--- src/rtl/cpu_pkg.sv ---
// cpu_pkg: shared fetch defaults and the fetch control state type.
// No ports; imported by the instruction fetch RTL.
package cpu_pkg;

  localparam int PCLEN_DEF  = 16;
  localparam int IWIDTH_DEF = 32;
  localparam int DEPTH_DEF  = 4;

  typedef enum logic {
    RUN   = 1'b0,
    FLUSH = 1'b1
  } fetch_state_t;

endpackage

--- src/rtl/instr_fetch_if.sv ---
// instr_fetch_if: imem req/gnt/rvalid bus plus decode valid/ready bus.
// master = fetch unit; slave = memory and decode side.
interface instr_fetch_if #(
  parameter int PCLEN  = cpu_pkg::PCLEN_DEF,
  parameter int IWIDTH = cpu_pkg::IWIDTH_DEF
);

  logic              imem_req;
  logic [PCLEN-1:0]  imem_addr;
  logic              imem_gnt;
  logic              imem_rvalid;
  logic [IWIDTH-1:0] imem_rdata;
  logic              instr_valid;
  logic              instr_ready;
  logic [IWIDTH-1:0] instr;
  logic [PCLEN-1:0]  instr_pc;

  modport master (
    output imem_req, imem_addr,
    input  imem_gnt, imem_rvalid, imem_rdata,
    output instr_valid, instr, instr_pc,
    input  instr_ready
  );

  modport slave (
    input  imem_req, imem_addr,
    output imem_gnt, imem_rvalid, imem_rdata,
    input  instr_valid, instr, instr_pc,
    output instr_ready
  );

endinterface

--- src/rtl/fetch_queue.sv ---
// fetch_queue: in-order {pc, instr, filled} slots with alloc/fill/rd pointers.
// Ports: alloc (pc), fill (instr), pop, flush; outputs count and head slot.
module fetch_queue
  import cpu_pkg::*;
#(
  parameter int PCLEN  = PCLEN_DEF,
  parameter int IWIDTH = IWIDTH_DEF,
  parameter int DEPTH  = DEPTH_DEF,
  localparam int AW    = $clog2(DEPTH),
  localparam int CW    = AW + 1
) (
  input  logic              clock,
  input  logic              reset,
  input  logic              flush_i,
  input  logic              alloc_i,
  input  logic [PCLEN-1:0]  alloc_pc_i,
  input  logic              fill_i,
  input  logic [IWIDTH-1:0] fill_instr_i,
  input  logic              pop_i,
  output logic [CW-1:0]     count_o,
  output logic              head_valid_o,
  output logic [IWIDTH-1:0] head_instr_o,
  output logic [PCLEN-1:0]  head_pc_o
);

  logic [PCLEN-1:0]  pc_q    [DEPTH];
  logic [IWIDTH-1:0] instr_q [DEPTH];
  logic [DEPTH-1:0]  filled_q;
  logic [DEPTH-1:0]  filled_d;
  logic [AW-1:0]     alloc_q;
  logic [AW-1:0]     fill_q;
  logic [AW-1:0]     rd_q;
  logic [CW-1:0]     count_q;

  // fill always targets an allocated, unfilled slot, so it never
  // collides with the filled head being popped.
  always_comb begin
    filled_d = filled_q;
    if (pop_i)  filled_d[rd_q]   = 1'b0;
    if (fill_i) filled_d[fill_q] = 1'b1;
  end

  always_ff @(posedge clock or posedge reset) begin
    if (reset) begin
      for (int i = 0; i < DEPTH; i++) begin
        pc_q[i]    <= '0;
        instr_q[i] <= '0;
      end
      filled_q <= '0;
      alloc_q  <= '0;
      fill_q   <= '0;
      rd_q     <= '0;
      count_q  <= '0;
    end else if (flush_i) begin
      filled_q <= '0;
      alloc_q  <= '0;
      fill_q   <= '0;
      rd_q     <= '0;
      count_q  <= '0;
    end else begin
      if (alloc_i) begin
        pc_q[alloc_q] <= alloc_pc_i;
        alloc_q       <= alloc_q + 1'b1;
      end
      if (fill_i) begin
        instr_q[fill_q] <= fill_instr_i;
        fill_q          <= fill_q + 1'b1;
      end
      if (pop_i) rd_q <= rd_q + 1'b1;
      filled_q <= filled_d;
      count_q  <= count_q + CW'(alloc_i) - CW'(pop_i);
    end
  end

  assign count_o      = count_q;
  assign head_valid_o = filled_q[rd_q];
  assign head_instr_o = instr_q[rd_q];
  assign head_pc_o    = pc_q[rd_q];

endmodule

--- src/rtl/instr_fetch.sv ---
// instr_fetch: fetch PC stream, imem requests with credit and drop control.
// Ports: clock, reset, redirect/redirect_pc, bus (imem + decode handshakes).
module instr_fetch
  import cpu_pkg::*;
#(
  parameter int PCLEN  = PCLEN_DEF,
  parameter int IWIDTH = IWIDTH_DEF,
  parameter int DEPTH  = DEPTH_DEF
) (
  input  logic             clock,
  input  logic             reset,
  input  logic             redirect,
  input  logic [PCLEN-1:0] redirect_pc,
  instr_fetch_if.master    bus
);

  localparam int CW = $clog2(DEPTH) + 1;
  localparam logic [CW-1:0] FULL = CW'(DEPTH);

  fetch_state_t     state_q;
  logic [PCLEN-1:0] fptr_q;
  logic [CW-1:0]    outst_q;
  logic [CW-1:0]    outst_d;
  logic [CW-1:0]    drop_q;
  logic [CW-1:0]    drop_d;
  logic [CW-1:0]    count;
  logic             req;
  logic             grant;
  logic             rsp;
  logic             keep;
  logic             consume;
  logic             head_valid;
  logic [IWIDTH-1:0] head_instr;
  logic [PCLEN-1:0] head_pc;

  // reset gates req so the request drops the instant reset asserts
  assign req     = ~reset & ~redirect
                 & (count < FULL) & (outst_q < FULL);
  assign grant   = req & bus.imem_gnt;
  assign rsp     = bus.imem_rvalid;
  assign keep    = rsp & (state_q == RUN) & ~redirect;
  assign consume = head_valid & bus.instr_ready;
  assign outst_d = outst_q + CW'(grant) - CW'(rsp);

  // on redirect everything still in flight after this cycle is stale
  always_comb begin
    drop_d = drop_q;
    if (redirect)
      drop_d = outst_d;
    else if (rsp && drop_q != '0)
      drop_d = drop_q - 1'b1;
  end

  always_ff @(posedge clock or posedge reset) begin
    if (reset) begin
      state_q <= RUN;
      fptr_q  <= '0;
      outst_q <= '0;
      drop_q  <= '0;
    end else begin
      outst_q <= outst_d;
      drop_q  <= drop_d;
      if (redirect)
        fptr_q <= redirect_pc;
      else if (grant)
        fptr_q <= fptr_q + 1'b1;
      unique case (state_q)
        RUN:     if (drop_d != '0) state_q <= FLUSH;
        FLUSH:   if (drop_d == '0) state_q <= RUN;
        default: state_q <= RUN;
      endcase
    end
  end

  fetch_queue #(
    .PCLEN  (PCLEN),
    .IWIDTH (IWIDTH),
    .DEPTH  (DEPTH)
  ) u_queue (
    .clock        (clock),
    .reset        (reset),
    .flush_i      (redirect),
    .alloc_i      (grant),
    .alloc_pc_i   (fptr_q),
    .fill_i       (keep),
    .fill_instr_i (bus.imem_rdata),
    .pop_i        (consume),
    .count_o      (count),
    .head_valid_o (head_valid),
    .head_instr_o (head_instr),
    .head_pc_o    (head_pc)
  );

  assign bus.imem_req    = req;
  assign bus.imem_addr   = fptr_q;
  assign bus.instr_valid = head_valid;
  assign bus.instr       = head_instr;
  assign bus.instr_pc    = head_pc;

endmodule
--- src/flat_wrapper.sv ---
// flat-port wrapper written by rule: the top's interface ports become plain ports
module instr_fetch_flat import cpu_pkg::*;
#(
  parameter int PCLEN  = PCLEN_DEF,
  parameter int IWIDTH = IWIDTH_DEF,
  parameter int DEPTH  = DEPTH_DEF
)
  (clock, reset, redirect, redirect_pc, bus_imem_req, bus_imem_addr, bus_imem_gnt, bus_imem_rvalid, bus_imem_rdata, bus_instr_valid, bus_instr, bus_instr_pc, bus_instr_ready);
  instr_fetch_if #(.PCLEN(PCLEN), .IWIDTH(IWIDTH)) bus_i ();
  input  logic clock;
  input  logic reset;
  input  logic redirect;
  input  logic [PCLEN-1:0] redirect_pc;
  output wire logic [$bits(bus_i.imem_req)-1:0] bus_imem_req;
  output wire logic [$bits(bus_i.imem_addr)-1:0] bus_imem_addr;
  input wire logic [$bits(bus_i.imem_gnt)-1:0] bus_imem_gnt;
  input wire logic [$bits(bus_i.imem_rvalid)-1:0] bus_imem_rvalid;
  input wire logic [$bits(bus_i.imem_rdata)-1:0] bus_imem_rdata;
  output wire logic [$bits(bus_i.instr_valid)-1:0] bus_instr_valid;
  output wire logic [$bits(bus_i.instr)-1:0] bus_instr;
  output wire logic [$bits(bus_i.instr_pc)-1:0] bus_instr_pc;
  input wire logic [$bits(bus_i.instr_ready)-1:0] bus_instr_ready;
  assign bus_imem_req = bus_i.imem_req;
  assign bus_imem_addr = bus_i.imem_addr;
  assign bus_i.imem_gnt = bus_imem_gnt;
  assign bus_i.imem_rvalid = bus_imem_rvalid;
  assign bus_i.imem_rdata = bus_imem_rdata;
  assign bus_instr_valid = bus_i.instr_valid;
  assign bus_instr = bus_i.instr;
  assign bus_instr_pc = bus_i.instr_pc;
  assign bus_i.instr_ready = bus_instr_ready;
  instr_fetch #(.PCLEN(PCLEN), .IWIDTH(IWIDTH), .DEPTH(DEPTH)) u_core (.clock(clock), .reset(reset), .redirect(redirect), .redirect_pc(redirect_pc), .bus(bus_i));
endmodule
--- config.mk ---
export PLATFORM = asap7
export DESIGN_NAME = instr_fetch_flat
export DESIGN_NICKNAME = d
export VERILOG_FILES = /design/src/rtl/cpu_pkg.sv /design/src/rtl/instr_fetch_if.sv /design/src/rtl/fetch_queue.sv /design/src/rtl/instr_fetch.sv /design/src/flat_wrapper.sv
export SDC_FILE = /design/constraint.sdc
export NUM_CORES = 1
export LEC_CHECK = 0
export BUFFER_PORTS_ARGS = -buffer_cell BUFx2_ASAP7_75t_R
export CORE_ASPECT_RATIO = 0.7
export CORE_MARGIN = 0.75
export CORE_UTILIZATION = 50
export CORNER = TC
export CTS_CLUSTER_SIZE = 16
export DETAILED_ROUTE_END_ITERATION = 10
export PLACE_DENSITY = 0.76
export SLEW_MARGIN = 40
export SYNTH_ARGS = -nofsm -noshare
export SYNTH_HDL_FRONTEND = slang
export SYNTH_SLANG_ARGS = --single-unit
--- constraint.sdc ---
# times in ps, capacitances in fF
create_clock -name clock -period 3290 [get_ports clock]
set_input_delay 164.5 -clock clock [delete_from_list [all_inputs] [get_ports clock]]
set_output_delay 164.5 -clock clock [all_outputs]
set_load 0.5 [all_outputs]
==> results.ini, run 1 <==
[status]
status = finished clean

[setup_path]
r2r_end = u_core.u_queue.count_o[2]$_DFF_PP0_
start_kind = input pin
setup.reg_to_reg.worst_slack_ps = 2849
path_class = input pin to register
regToRegStartpoint = u_core.u_queue.rd_q[1]$_DFFE_PP0P_
critPathSlowestCell = INVx1_ASAP7_75t_R
timing.critical_path.cells = BUFx2, INVx1, AND5x1, AND2x2, FAx1, XNOR2x2, XNOR2x2, OA21x2, OR3x1
worstPathMaxFanout = 33
timing.reg2reg.worst_path_depth = 9
endpoint_kind = register
critPathMostFrequentCell = XNOR2x2_ASAP7_75t_R
setup.worst_path.start = redirect
data_arrival_at_the_endpoint_of_the_critical_path_ps = 622
required_ps = 3363
timing.critical_path.slowest_cell_delay_ps = 108

[power]
power_report.internal_total_uw = 175.8
leakage_uw = 0.1718
power_frac_clock = 0.265
share_seq_of_total_power = 0.435
power.share.switching = 0.2923
power-per-cell-area_nw_per_um2 = 1243
net-switching-power_uw = 72.70
power.combinational.fraction = 0.300
vdd.ir_drop.worst_v = 0.0004329

[logic_synthesis]
synth-async-reset-ratio = 1.000
yosys.area.top_type_share = 0.5022
synth.most_common_cell = NAND2x1_ASAP7_75t_R
yosysUniqueCellTypes = 27
netlist_area_um2 = 172.1
ys.warnings.count = 1
dominant_combinational_cell_family_by_area_after_synthesis = compound AO/OA/AOI/OAI gates
synthAdderAreaFrac = 0.002372
synthesis.instances = 1167
synthesized_area_fraction_occupied_by_ao_oa_aoi_and_oai_cells = 0.2388
yosys.area.top_type = DFFASRHQNx1_ASAP7_75t_R
synth_simple_gate_area_share = 0.1855
ys.flop_type = DFFASRHQNx1_ASAP7_75t_R
postSynthRegisterBits = 228
post_synth.cell_area_avg_um2 = 0.1475
seq_area_frac_synth = 0.5022
post_synth_most_frequent_cells = NAND2x1_ASAP7_75t_R, DFFASRHQNx1_ASAP7_75t_R, OA21x2_ASAP7_75t_R, INVx1_ASAP7_75t_R, BUFx2_ASAP7_75t_R
ys_top_cells_by_area = DFFASRHQNx1_ASAP7_75t_R, NAND2x1_ASAP7_75t_R, OA21x2_ASAP7_75t_R, OA211x2_ASAP7_75t_R, BUFx2_ASAP7_75t_R
xor_xnor_cell_area_share_of_the_yosys_netlist = 0.01313

[global_route]
m2_global_route_usage = 0.2642
grt_overflow_total = 0
grt.m3_usage = 0.1990
grt_start_max_net_pins = 154
globalRouteTotalUtil = 0.1030
grt_util_m4 = 0.02609
grt_first_pass_wirelength_um = 5411
first_global_vias = 10610
top_usage_layer = M2

[timing]
timing.setup.tns_ps = 0
max-slew-margin-rel = 0.4558
timing.final.max_slew_violations = 0
fin_crit_sh = 0.1668
final_count_of_hold_timing_violations = 0
setup_viol_count_final = 0
rsz_0062_raised_after_global_routing = false
max_freq_mhz = 1822
timing.clock.skew_ps = 7.676
fin_crit_ps = 548.8
worstMarginPinSlew_ps = 174.1

[clock_tree]
tritoncts.num_buffers = 18
cts-hold-fix-buffers = 0
cts_tree = built
clk_transition_reported_paths_ps = 13
clock-root-buffer = BUFx8_ASAP7_75t_R
clock_tree.buffer_depth = 3
cts_htree_levels = 1
insertion_delay_ps = 85
clock_sinks = 228
post-cts-setup-buffers = 0
post_cts_resized = 0

[worst_hold_path]
min_delay_worst_endpoint = u_core.u_queue.pc_q[15]$_DFFE_PP0P_
worst_hold_path.num_cells = 2
holdCritPathClass = register to register
hold_path.startpoint = u_core.bus.imem_addr[15]$_DFFE_PP0P_

[die]
floorplan.io_pins = 120
num_rows = 57
placeableCoreArea_um2 = 340.7
dieHeight_um = 17.02
starting_density_of_the_core = 0.5050
die-area_um2 = 402.9
die_x_um = 23.67

[route]
routed_length_per_placed_instance_um = 2.124
finalWirelength_um = 3380
firstDrtPassIters = 4
initialDrtViolationCount = 225
antenna_violating_nets_post_route = 0
route.detailed.vias_per_inst = 7.328
drcViolationCount = 0
vias = 11659

[placement]
replace_congestion = 0.5674
placement.cell_area_um2 = 190.5
post-dp-hpwl_um = 2119
place.port_buffers = 119

[cells_and_area]
num-fill-cells = 1765
finish.net_count = 1533
antenna_cells = 0
drive_gt1_frac = 0.3460
layout-area-overhead-vs-synth_pct = 16.24
final_area_um2 = 200.0

[job]
maxCapViolCount = 0

power groups by stage:
stage          Sequential (uW)  Clock, uW  Combinational (uW)
2_1_floorplan              109          0                56.7
5_1_grt                    109       69.2                78.9
3_5_place_dp               110          0                73.0
4_1_cts                    108       66.7                73.4
6_report                   108       66.0                74.5
3_3_place_gp               109          0                72.4
cell usage in the layout, fill, tap and decap left out, types with 26 or more instances in the layout:
cell,netlist,final
NAND2x1_ASAP7_75t_R,249,249
DFFASRHQNx1_ASAP7_75t_R,228,228
TIEHIx1_ASAP7_75t_R,1,228
OA21x2_ASAP7_75t_R,205,205
BUFx2_ASAP7_75t_R,83,119
INVx1_ASAP7_75t_R,85,83
AO21x1_ASAP7_75t_R,68,68
OR2x2_ASAP7_75t_R,56,56
OA211x2_ASAP7_75t_R,54,54
OAI21x1_ASAP7_75t_R,50,50
BUFx16f_ASAP7_75t_R,0,26
layout make-up:
type | count | area, um2 | area share
repair buffers | 147 | 14.81 | 0.07405
clock buffers | 19 | 5.657 | 0.02828
multi-input cells | 769 | 75.70 | 0.3784
flip-flops and latches | 228 | 86.43 | 0.4321
well taps | 114 | 3.324 | 0.01662
inverters | 85 | 3.791 | 0.01895
clock inverters | 1 | 0.3499 | 0.001749
tie cells | 228 | 9.973 | 0.04985
kinds of logic (layout without fill, tap and decap cells):
logic type,Yosys count,count (layout)
other cells,1,228
fa+ha+maj,2,2
simple gates,361,361
buf+inv,169,252
xor+xnor,14,14
flops,228,228
compound gates,392,392
worst max path at each step:
stage                          endpoint  cells after the start
6_report       u_core.state_q$_DFF_PP0_                      9
5_1_grt                    bus_instr[0]                      5
4_1_cts                    bus_instr[3]                      5
3_5_place_dp   u_core.state_q$_DFF_PP0_                      9
3_3_place_gp   u_core.state_q$_DFF_PP0_                      9
2_1_floorplan  u_core.state_q$_DFF_PP0_                      9
through the flow:
stage	util	worst slack, ps	hold WS [ps]	cells	total power, uW
2_1_floorplan	-	2085	67.59	1394	165.9
3_3_place_gp	0.5552	2667	68.86	1557	181.9
3_5_place_dp	0.5590	2663	68.70	1561	182.7
4_1_cts	0.5766	2736	63.72	1581	248.3
5_1_grt	0.5871	2723	63.23	1591	257.2
6_report	0.5871	2741	62.64	1591	248.7
worst max-delay path: cells and delay by family:
kind | cells | cell delay, ps
simple gates | 3 | 170
xor+xnor | 2 | 70
buf+inv | 2 | 163
fa+ha+maj | 1 | 21
compound gates | 1 | 26
sequential cells by signal, indices dropped and copies added (netlist names):
signal	flops
u_core.bus.imem_addr	16
u_core.drop_q	3
u_core.outst_q	3
u_core.state_q	1
u_core.u_queue.alloc_q	2
u_core.u_queue.count_o	3
u_core.u_queue.fill_q	2
u_core.u_queue.filled_q	4
u_core.u_queue.instr_q	128
u_core.u_queue.pc_q	64
u_core.u_queue.rd_q	2
layer usage:
| metal | share of wire | wire [um] | vias to the layer above |
|---|---|---|---|
| M7 | 0 | 0 | - |
| M3 | 0.46 | 1567 | 766 |
| M5 | 0.032 | 108 | 0 |
| M6 | 0 | 0 | 0 |
| M4 | 0.12 | 399 | 118 |
| M1 | - | - | 4236 |
| M2 | 0.39 | 1304 | 6539 |
Power figures use the tool's default switching activity.
==> run 2, diff against run 1 <==
--- a/config.mk
+++ b/config.mk
@@ -5,6 +5,7 @@
 export SDC_FILE = /design/constraint.sdc
 export NUM_CORES = 1
 export LEC_CHECK = 0
+export ABC_AREA = 1
 export BUFFER_PORTS_ARGS = -buffer_cell BUFx2_ASAP7_75t_R
 export CORE_ASPECT_RATIO = 0.7
 export CORE_MARGIN = 0.75
@@ -12,7 +13,7 @@
 export CORNER = TC
 export CTS_CLUSTER_SIZE = 16
 export DETAILED_ROUTE_END_ITERATION = 10
-export PLACE_DENSITY = 0.76
+export PLACE_DENSITY = 0.78
 export SLEW_MARGIN = 40
 export SYNTH_ARGS = -nofsm -noshare
 export SYNTH_HDL_FRONTEND = slang
==> constraint.sdc (replaced) <==
# times in ps, capacitances in fF
create_clock -name clock -period 450 [get_ports clock]
set_input_delay 22.5 -clock clock [delete_from_list [all_inputs] [get_ports clock]]
set_output_delay 22.5 -clock clock [all_outputs]
set_load 0.5 [all_outputs]
==> results.ini, run 2 <==
[timing]
max-slew-margin-rel = 0.4917  ; +0.03589
timing.final.max_slew_violations = 0  ; unchanged
rsz_0062_raised_after_global_routing = false
timing.setup.tns_ps = 0  ; unchanged
max_freq_mhz = 2413
worstMarginPinSlew_ps = 162.7  ; -11.49 ps
setup_viol_count_final = 0  ; unchanged
fin_crit_ps = 414.4
hold-worst-slack_ps = 3.011  ; -59.63 ps
timing.clock.skew_ps = 7.502  ; -0.1742 ps
final_count_of_hold_timing_violations = 0  ; unchanged
fin_crit_sh = 0.9208

[power]
power.share.switching = 0.3016  ; +0.009251
share_seq_of_total_power = 0.437  ; +0.002
net-switching-power_uw = 624.1  ; +760%
power_frac_clock = 0.234  ; -0.031
power_report.internal_total_uw = 1445  ; +720%
vdd.ir_drop.worst_v = 0.005817  ; +1200%
power-per-cell-area_nw_per_um2 = 10040  ; +710%
leakage_uw = 0.1489  ; -13%
power.combinational.fraction = 0.329  ; +0.029
post-layout-total-power_uw = 2070  ; +730%

[setup_path]
data_arrival_at_the_endpoint_of_the_critical_path_ps = 392  ; -230 ps
worstPathMaxFanout = 18  ; -45%
regToRegStartpoint = u_core.u_queue.rd_q[0]$_DFFE_PP0P_
timing.critical_path.cells = AND2x2, BUFx12, BUFx6f, AO22x1, AO221x1, BUFx2
critPathSlowestCell = DFFASRHQNx1_ASAP7_75t_R
required_ps = 428  ; -2935 ps
timing.critical_path.slowest_cell_delay_ps = 89  ; -19 ps
r2r_end = u_core.u_queue.count_o[2]$_DFF_PP0_
start_kind = register
endpoint_kind = primary output
setup.reg_to_reg.worst_slack_ps = 83  ; -2766 ps
timing.reg2reg.worst_path_depth = 10  ; +1
path_class = register to primary output

[clock_tree]
clock_sinks = 228  ; unchanged
cts_htree_levels = 1  ; unchanged
insertion_delay_ps = 86  ; about the same
cts-hold-fix-buffers = 185  ; +185
clock-root-buffer = BUFx8_ASAP7_75t_R
post-cts-setup-buffers = 0  ; unchanged
tritoncts.num_buffers = 18  ; unchanged
clock_tree.buffer_depth = 3  ; unchanged
cts_tree = built
post_cts_resized = 0  ; unchanged
clk_transition_reported_paths_ps = 13  ; about the same

[global_route]
grt_start_max_net_pins = 73  ; -53%
grt_overflow_total = 0  ; unchanged
first_global_vias = 11037  ; +4.0%
globalRouteTotalUtil = 0.1057  ; +0.002729
grt_first_pass_wirelength_um = 5540  ; +2.4%

[job]
maxCapViolCount = 0  ; unchanged

[logic_synthesis]
ys_top_cells_by_area = DFFASRHQNx1_ASAP7_75t_R, NOR2x1_ASAP7_75t_R, AO21x1_ASAP7_75t_R, INVx1_ASAP7_75t_R, AO221x1_ASAP7_75t_R
ys.flop_type = DFFASRHQNx1_ASAP7_75t_R
synth.most_common_cell = DFFASRHQNx1_ASAP7_75t_R
ys.warnings.count = 1  ; unchanged
postSynthRegisterBits = 228  ; unchanged
yosysUniqueCellTypes = 36  ; +33%
synth-async-reset-ratio = 1.000  ; unchanged
post_synth.cell_area_avg_um2 = 0.1452  ; -1.6%
synthesis.instances = 1164  ; -0.26%
post_synth_most_frequent_cells = DFFASRHQNx1_ASAP7_75t_R, INVx1_ASAP7_75t_R, NOR2x1_ASAP7_75t_R, AO21x1_ASAP7_75t_R, AO221x1_ASAP7_75t_R
seq_area_frac_synth = 0.5115  ; +0.009274
netlist_area_um2 = 169.0  ; -1.8%
yosys.area.top_type_share = 0.5115  ; +0.009274
yosys.area.top_type = DFFASRHQNx1_ASAP7_75t_R

[cells_and_area]
largest_register_ffs = 128  ; unchanged
register_ranked_first_by_flip_flop_count = u_core.u_queue.instr_q
drive_gt1_frac = 0.2510  ; -0.09492
layout-area-overhead-vs-synth_pct = 21.95
finish.net_count = 1725  ; +13%
mostFrequentLayoutCell = BUFx2_ASAP7_75t_R
antenna_cells = 0  ; unchanged
layout_common_cells = BUFx2_ASAP7_75t_R, DFFASRHQNx1_ASAP7_75t_R, TIEHIx1_ASAP7_75t_R

[die]
dieHeight_um = 16.88  ; -0.83%
die_x_um = 23.47  ; -0.85%
placeableCoreArea_um2 = 331.5  ; -2.7%
floorplan.io_pins = 120  ; unchanged
starting_density_of_the_core = 0.5097  ; +0.004672
die-area_um2 = 396.2  ; -1.7%
num_rows = 56  ; -1.8%

[placement]
post-dp-hpwl_um = 2139  ; +0.94%
replace_congestion = 0.5582  ; -1.6%
place.port_buffers = 119  ; unchanged

[worst_hold_path]
worst_hold_path.num_cells = 4  ; +2
holdCritPathClass = input pin to register
hold_path.startpoint = bus_imem_rdata[22]
min_delay_worst_endpoint = u_core.u_queue.instr_q[118]$_DFFE_PP0P_

[route]
finalWirelength_um = 3444  ; +1.9%
antenna_violating_nets_post_route = 0  ; unchanged
firstDrtPassIters = 5  ; +1
routed_length_per_placed_instance_um = 1.934  ; -9.0%
initialDrtViolationCount = 391  ; +74%
drcViolationCount = 0  ; unchanged
route.detailed.vias_per_inst = 6.741  ; -8.0%
vias = 12005  ; +3.0%

[status]
status = finished clean

[run 2: critical path, delay by kind of cell (launching register included)]
family / cells / cell delay [ps]
buf+inv: 3 / 93
flops: 1 / 89
compound gates: 2 / 64
simple gates: 1 / 58
[run 2: kinds of logic after synthesis]
kind of cell | share of synthesized area
buf+inv | 0.1032
flops | 0.5115
simple gates | 0.1476
other cells | 0.0002589
fa+ha+maj | 0.002416
xor+xnor | 0.01148
compound gates | 0.2236
[run 2: power groups by stage]
| stage | Clock (uW) | Sequential, uW | Combinational (uW) |
|---|---|---|---|
| 6_report | 485 | 904 | 680 |
| 4_1_cts | 489 | 904 | 678 |
| 2_1_floorplan | 0 | 904 | 488 |
| 3_5_place_dp | 0 | 914 | 622 |
| 3_3_place_gp | 0 | 912 | 614 |
| 5_1_grt | 506 | 914 | 721 |
[run 2: stage by stage]
stage          cells    util  setup WS, ps  area (um2)
4_1_cts         1779  0.6205         36.64       205.7
6_report        1781  0.6216         35.62       206.1
2_1_floorplan   1391       -         92.48       178.9
5_1_grt         1781  0.6216         18.94       206.1
3_5_place_dp    1574  0.5617         86.36       186.2
3_3_place_gp    1574  0.5617         89.86       186.2
[run 2: worst max-delay path by stage]
| stage | startpoint | end | cells past startpoint |
|---|---|---|---|
| 2_1_floorplan | u_core.u_queue.count_o[2]$_DFF_PP0_ | u_core.state_q$_DFF_PP0_ | 11 |
| 5_1_grt | u_core.u_queue.rd_q[0]$_DFFE_PP0P_ | bus_instr[26] | 6 |
| 4_1_cts | u_core.u_queue.rd_q[0]$_DFFE_PP0P_ | bus_instr[22] | 4 |
| 6_report | u_core.u_queue.rd_q[0]$_DFFE_PP0P_ | bus_instr[22] | 6 |
| 3_5_place_dp | u_core.u_queue.rd_q[0]$_DFFE_PP0P_ | u_core.u_queue.count_o[2]$_DFF_PP0_ | 10 |
| 3_3_place_gp | u_core.u_queue.rd_q[0]$_DFFE_PP0P_ | u_core.u_queue.count_o[2]$_DFF_PP0_ | 10 |
[run 2: cell type report]
class / count / area, um2
sequential: 228 / 86.43
fill: 1606 / 125.4
tie: 228 / 9.973
clock inverter: 1 / 0.3499
inverter: 227 / 10.16
timing repair buffer: 328 / 25.17
clock buffer: 19 / 5.657
multi-input combinational: 638 / 65.06
tap: 112 / 3.266
[run 2: routing by layer]
metal	GRT usage	vias up	routed length, um
M6	0.0001565	0	0
M3	0.2118	792	1663
M4	0.02277	112	430
M2	0.2708	6598	1274
M1	-	4503	-
M7	0	-	0
M5	0.01340	0	76
==> run 3, diff against run 2 <==
--- a/config.mk
+++ b/config.mk
@@ -8,12 +8,12 @@
 export ABC_AREA = 1
 export BUFFER_PORTS_ARGS = -buffer_cell BUFx2_ASAP7_75t_R
 export CORE_ASPECT_RATIO = 0.7
-export CORE_MARGIN = 0.75
 export CORE_UTILIZATION = 50
 export CORNER = TC
 export CTS_CLUSTER_SIZE = 16
 export DETAILED_ROUTE_END_ITERATION = 10
 export PLACE_DENSITY = 0.78
+export REMOVE_ABC_BUFFERS = 1
 export SLEW_MARGIN = 40
 export SYNTH_ARGS = -nofsm -noshare
 export SYNTH_HDL_FRONTEND = slang
==> results.ini, run 3 (synthesis results as in run 2) <==
[setup_path]
required_ps = 428  ; about the same
worstPathMaxFanout = 44  ; +26
start_kind = register
path_class = register to primary output
data_arrival_at_the_endpoint_of_the_critical_path_ps = 379  ; -13 ps
endpoint_kind = primary output
timing.reg2reg.worst_path_depth = 10  ; unchanged

[cells_and_area]
layout_common_cells = BUFx2_ASAP7_75t_R, DFFASRHQNx1_ASAP7_75t_R, TIEHIx1_ASAP7_75t_R
largest_register_ffs = 128  ; unchanged
finish.net_count = 1722  ; -0.17%
final_area_um2 = 205.9  ; about the same
layout-area-overhead-vs-synth_pct = 21.84  ; about the same
final_cell_count_no_fill = 1778  ; -0.17%
antenna_cells = 0  ; unchanged
fin_util = 0.6210  ; about the same
drive_gt1_frac = 0.2497  ; -0.001349
register_ranked_first_by_flip_flop_count = u_core.u_queue.instr_q
num-fill-cells = 1649  ; +2.7%
mostFrequentLayoutCell = BUFx2_ASAP7_75t_R

[timing]
final_count_of_hold_timing_violations = 0  ; unchanged
max-slew-margin-rel = 0.4645  ; -0.02720
worstMarginPinSlew_ps = 171.4  ; +8.705 ps
timing.setup.tns_ps = 0  ; unchanged
timing.clock.skew_ps = 8.317  ; +0.8147 ps
setup_viol_count_final = 0  ; unchanged
fin_crit_sh = 0.8923  ; -0.02859
fin_crit_ps = 401.5  ; -12.86 ps
timing.final.max_slew_violations = 0  ; unchanged
max_freq_mhz = 2491  ; +3.2%
rsz_0062_raised_after_global_routing = false

[global_route]
grt_start_max_net_pins = 66  ; -9.6%
globalRouteTotalUtil = 0.1012  ; -0.004486
first_global_vias = 11365  ; +3.0%
grt_first_pass_wirelength_um = 5615  ; +1.4%
grt_overflow_total = 0  ; unchanged

[placement]
place_inst = 1572  ; -0.13%
place.port_buffers = 119  ; unchanged
placement.cell_area_um2 = 185.8  ; -0.20%
replace_congestion = 0.5462  ; -2.1%
post-dp-hpwl_um = 2143  ; +0.19%

[worst_hold_path]
worst_hold_path.num_cells = 6  ; +2
holdCritPathClass = input pin to register

[route]
route.detailed.vias_per_inst = 6.827  ; +1.3%
firstDrtPassIters = 4  ; -1
vias = 12139  ; +1.1%
finalWirelength_um = 3503  ; +1.7%
routed_length_per_placed_instance_um = 1.970  ; +1.9%
drcViolationCount = 0  ; unchanged
antenna_violating_nets_post_route = 0  ; unchanged
initialDrtViolationCount = 352  ; -10%

[die]
starting_density_of_the_core = 0.5097  ; unchanged
die_x_um = 23.97  ; +2.1%
num_rows = 56  ; unchanged
floorplan.io_pins = 120  ; unchanged
dieHeight_um = 17.38  ; +3.0%
placeableCoreArea_um2 = 331.5  ; unchanged
die-area_um2 = 416.6  ; +5.2%

[clock_tree]
clock-root-buffer = BUFx8_ASAP7_75t_R
post-cts-setup-buffers = 0  ; unchanged
insertion_delay_ps = 86  ; about the same
clock_sinks = 228  ; unchanged
tritoncts.num_buffers = 18  ; unchanged
cts_tree = built
cts_htree_levels = 1  ; unchanged
clk_transition_reported_paths_ps = 13  ; about the same
clock_tree.buffer_depth = 3  ; unchanged

[power]
leakage_uw = 0.1477  ; -0.82%
vdd.ir_drop.worst_v = 0.005449  ; -6.3%
power-per-cell-area_nw_per_um2 = 10030  ; -0.15%

[status]
status = finished clean

[job]
maxCapViolCount = 0  ; unchanged

-- run 3: changes by cell type in the layout (fill, tap and decap cells not counted), sizes merged --
cell,before,now
BUF,347,344
-- run 3: repair_timing --
action / in CTS / in global routing
hold endpoints to repair: 215 / 4
resized for setup: 0 / 0
hold buffers: 182 / 2
-- run 3: critical path, stage by stage, from the launching register on --
cell and delay (ps):
DFFASRHQNx1_ASAP7_75t_R 89, AND2x2_ASAP7_75t_R 91, AO22x1_ASAP7_75t_R 53, AO221x1_ASAP7_75t_R 36
BUFx2_ASAP7_75t_R 22
-- run 3: area by class of cell --
type	count	area (um2)	area share
timing repair buffer	325	25.00	0.1215
clock inverter	1	0.3499	0.001700
clock buffer	19	5.657	0.02748
multi-input combinational	638	65.06	0.3160
tap	112	3.266	0.01586
tie	228	9.973	0.04844
inverter	227	10.13	0.04922
sequential	228	86.43	0.4198
-- run 3: per-stage QoR --
| stage | hold WS [ps] | total power [uW] | setup slack, ps |
|---|---|---|---|
| 2_1_floorplan | 19.59 | 1382 | -199.8 |
| 3_3_place_gp | 45.98 | 1524 | 91.33 |
| 3_5_place_dp | 45.54 | 1533 | 82.60 |
| 4_1_cts | 1.415 | 2067 | 43.76 |
| 5_1_grt | 2.687 | 2135 | 32.42 |
| 6_report | 6.189 | 2065 | 48.49 |
-- run 3: final timing paths --
check | start | endpoint | slack (ps)
max | u_core.u_queue.rd_q[0]$_DFFE_PP0P_ | bus_instr_pc[11] | 48
min | redirect_pc[14] | u_core.bus.imem_addr[14]$_DFFE_PP0P_ | 6
max reg2reg | u_core.u_queue.rd_q[0]$_DFFE_PP0P_ | u_core.u_queue.count_o[2]$_DFF_PP0_ | 73
min reg2reg | u_core.u_queue.filled_q[1]$_DFF_PP0_ | u_core.u_queue.filled_q[1]$_DFF_PP0_ | 75
max in group asynchronous | reset | u_core.u_queue.instr_q[73]$_DFFE_PP0P_ | 291
min in group asynchronous | reset | u_core.u_queue.pc_q[48]$_DFFE_PP0P_ | 12
-- run 3: metal layers --
layer,up-vias,global-route usage,wire length (um)
M7,-,0,0
M6,0,0,0
M5,0,0.01698,95
M4,111,0.02118,395
M3,870,0.2092,1720
M2,6661,0.2479,1290
M1,4497,-,-
-- run 3: where the power goes --
group          total, uW  switching [uW]  internal (uW)
sequential           903             118            786
combinational        677             287            390
clock                484             216            268
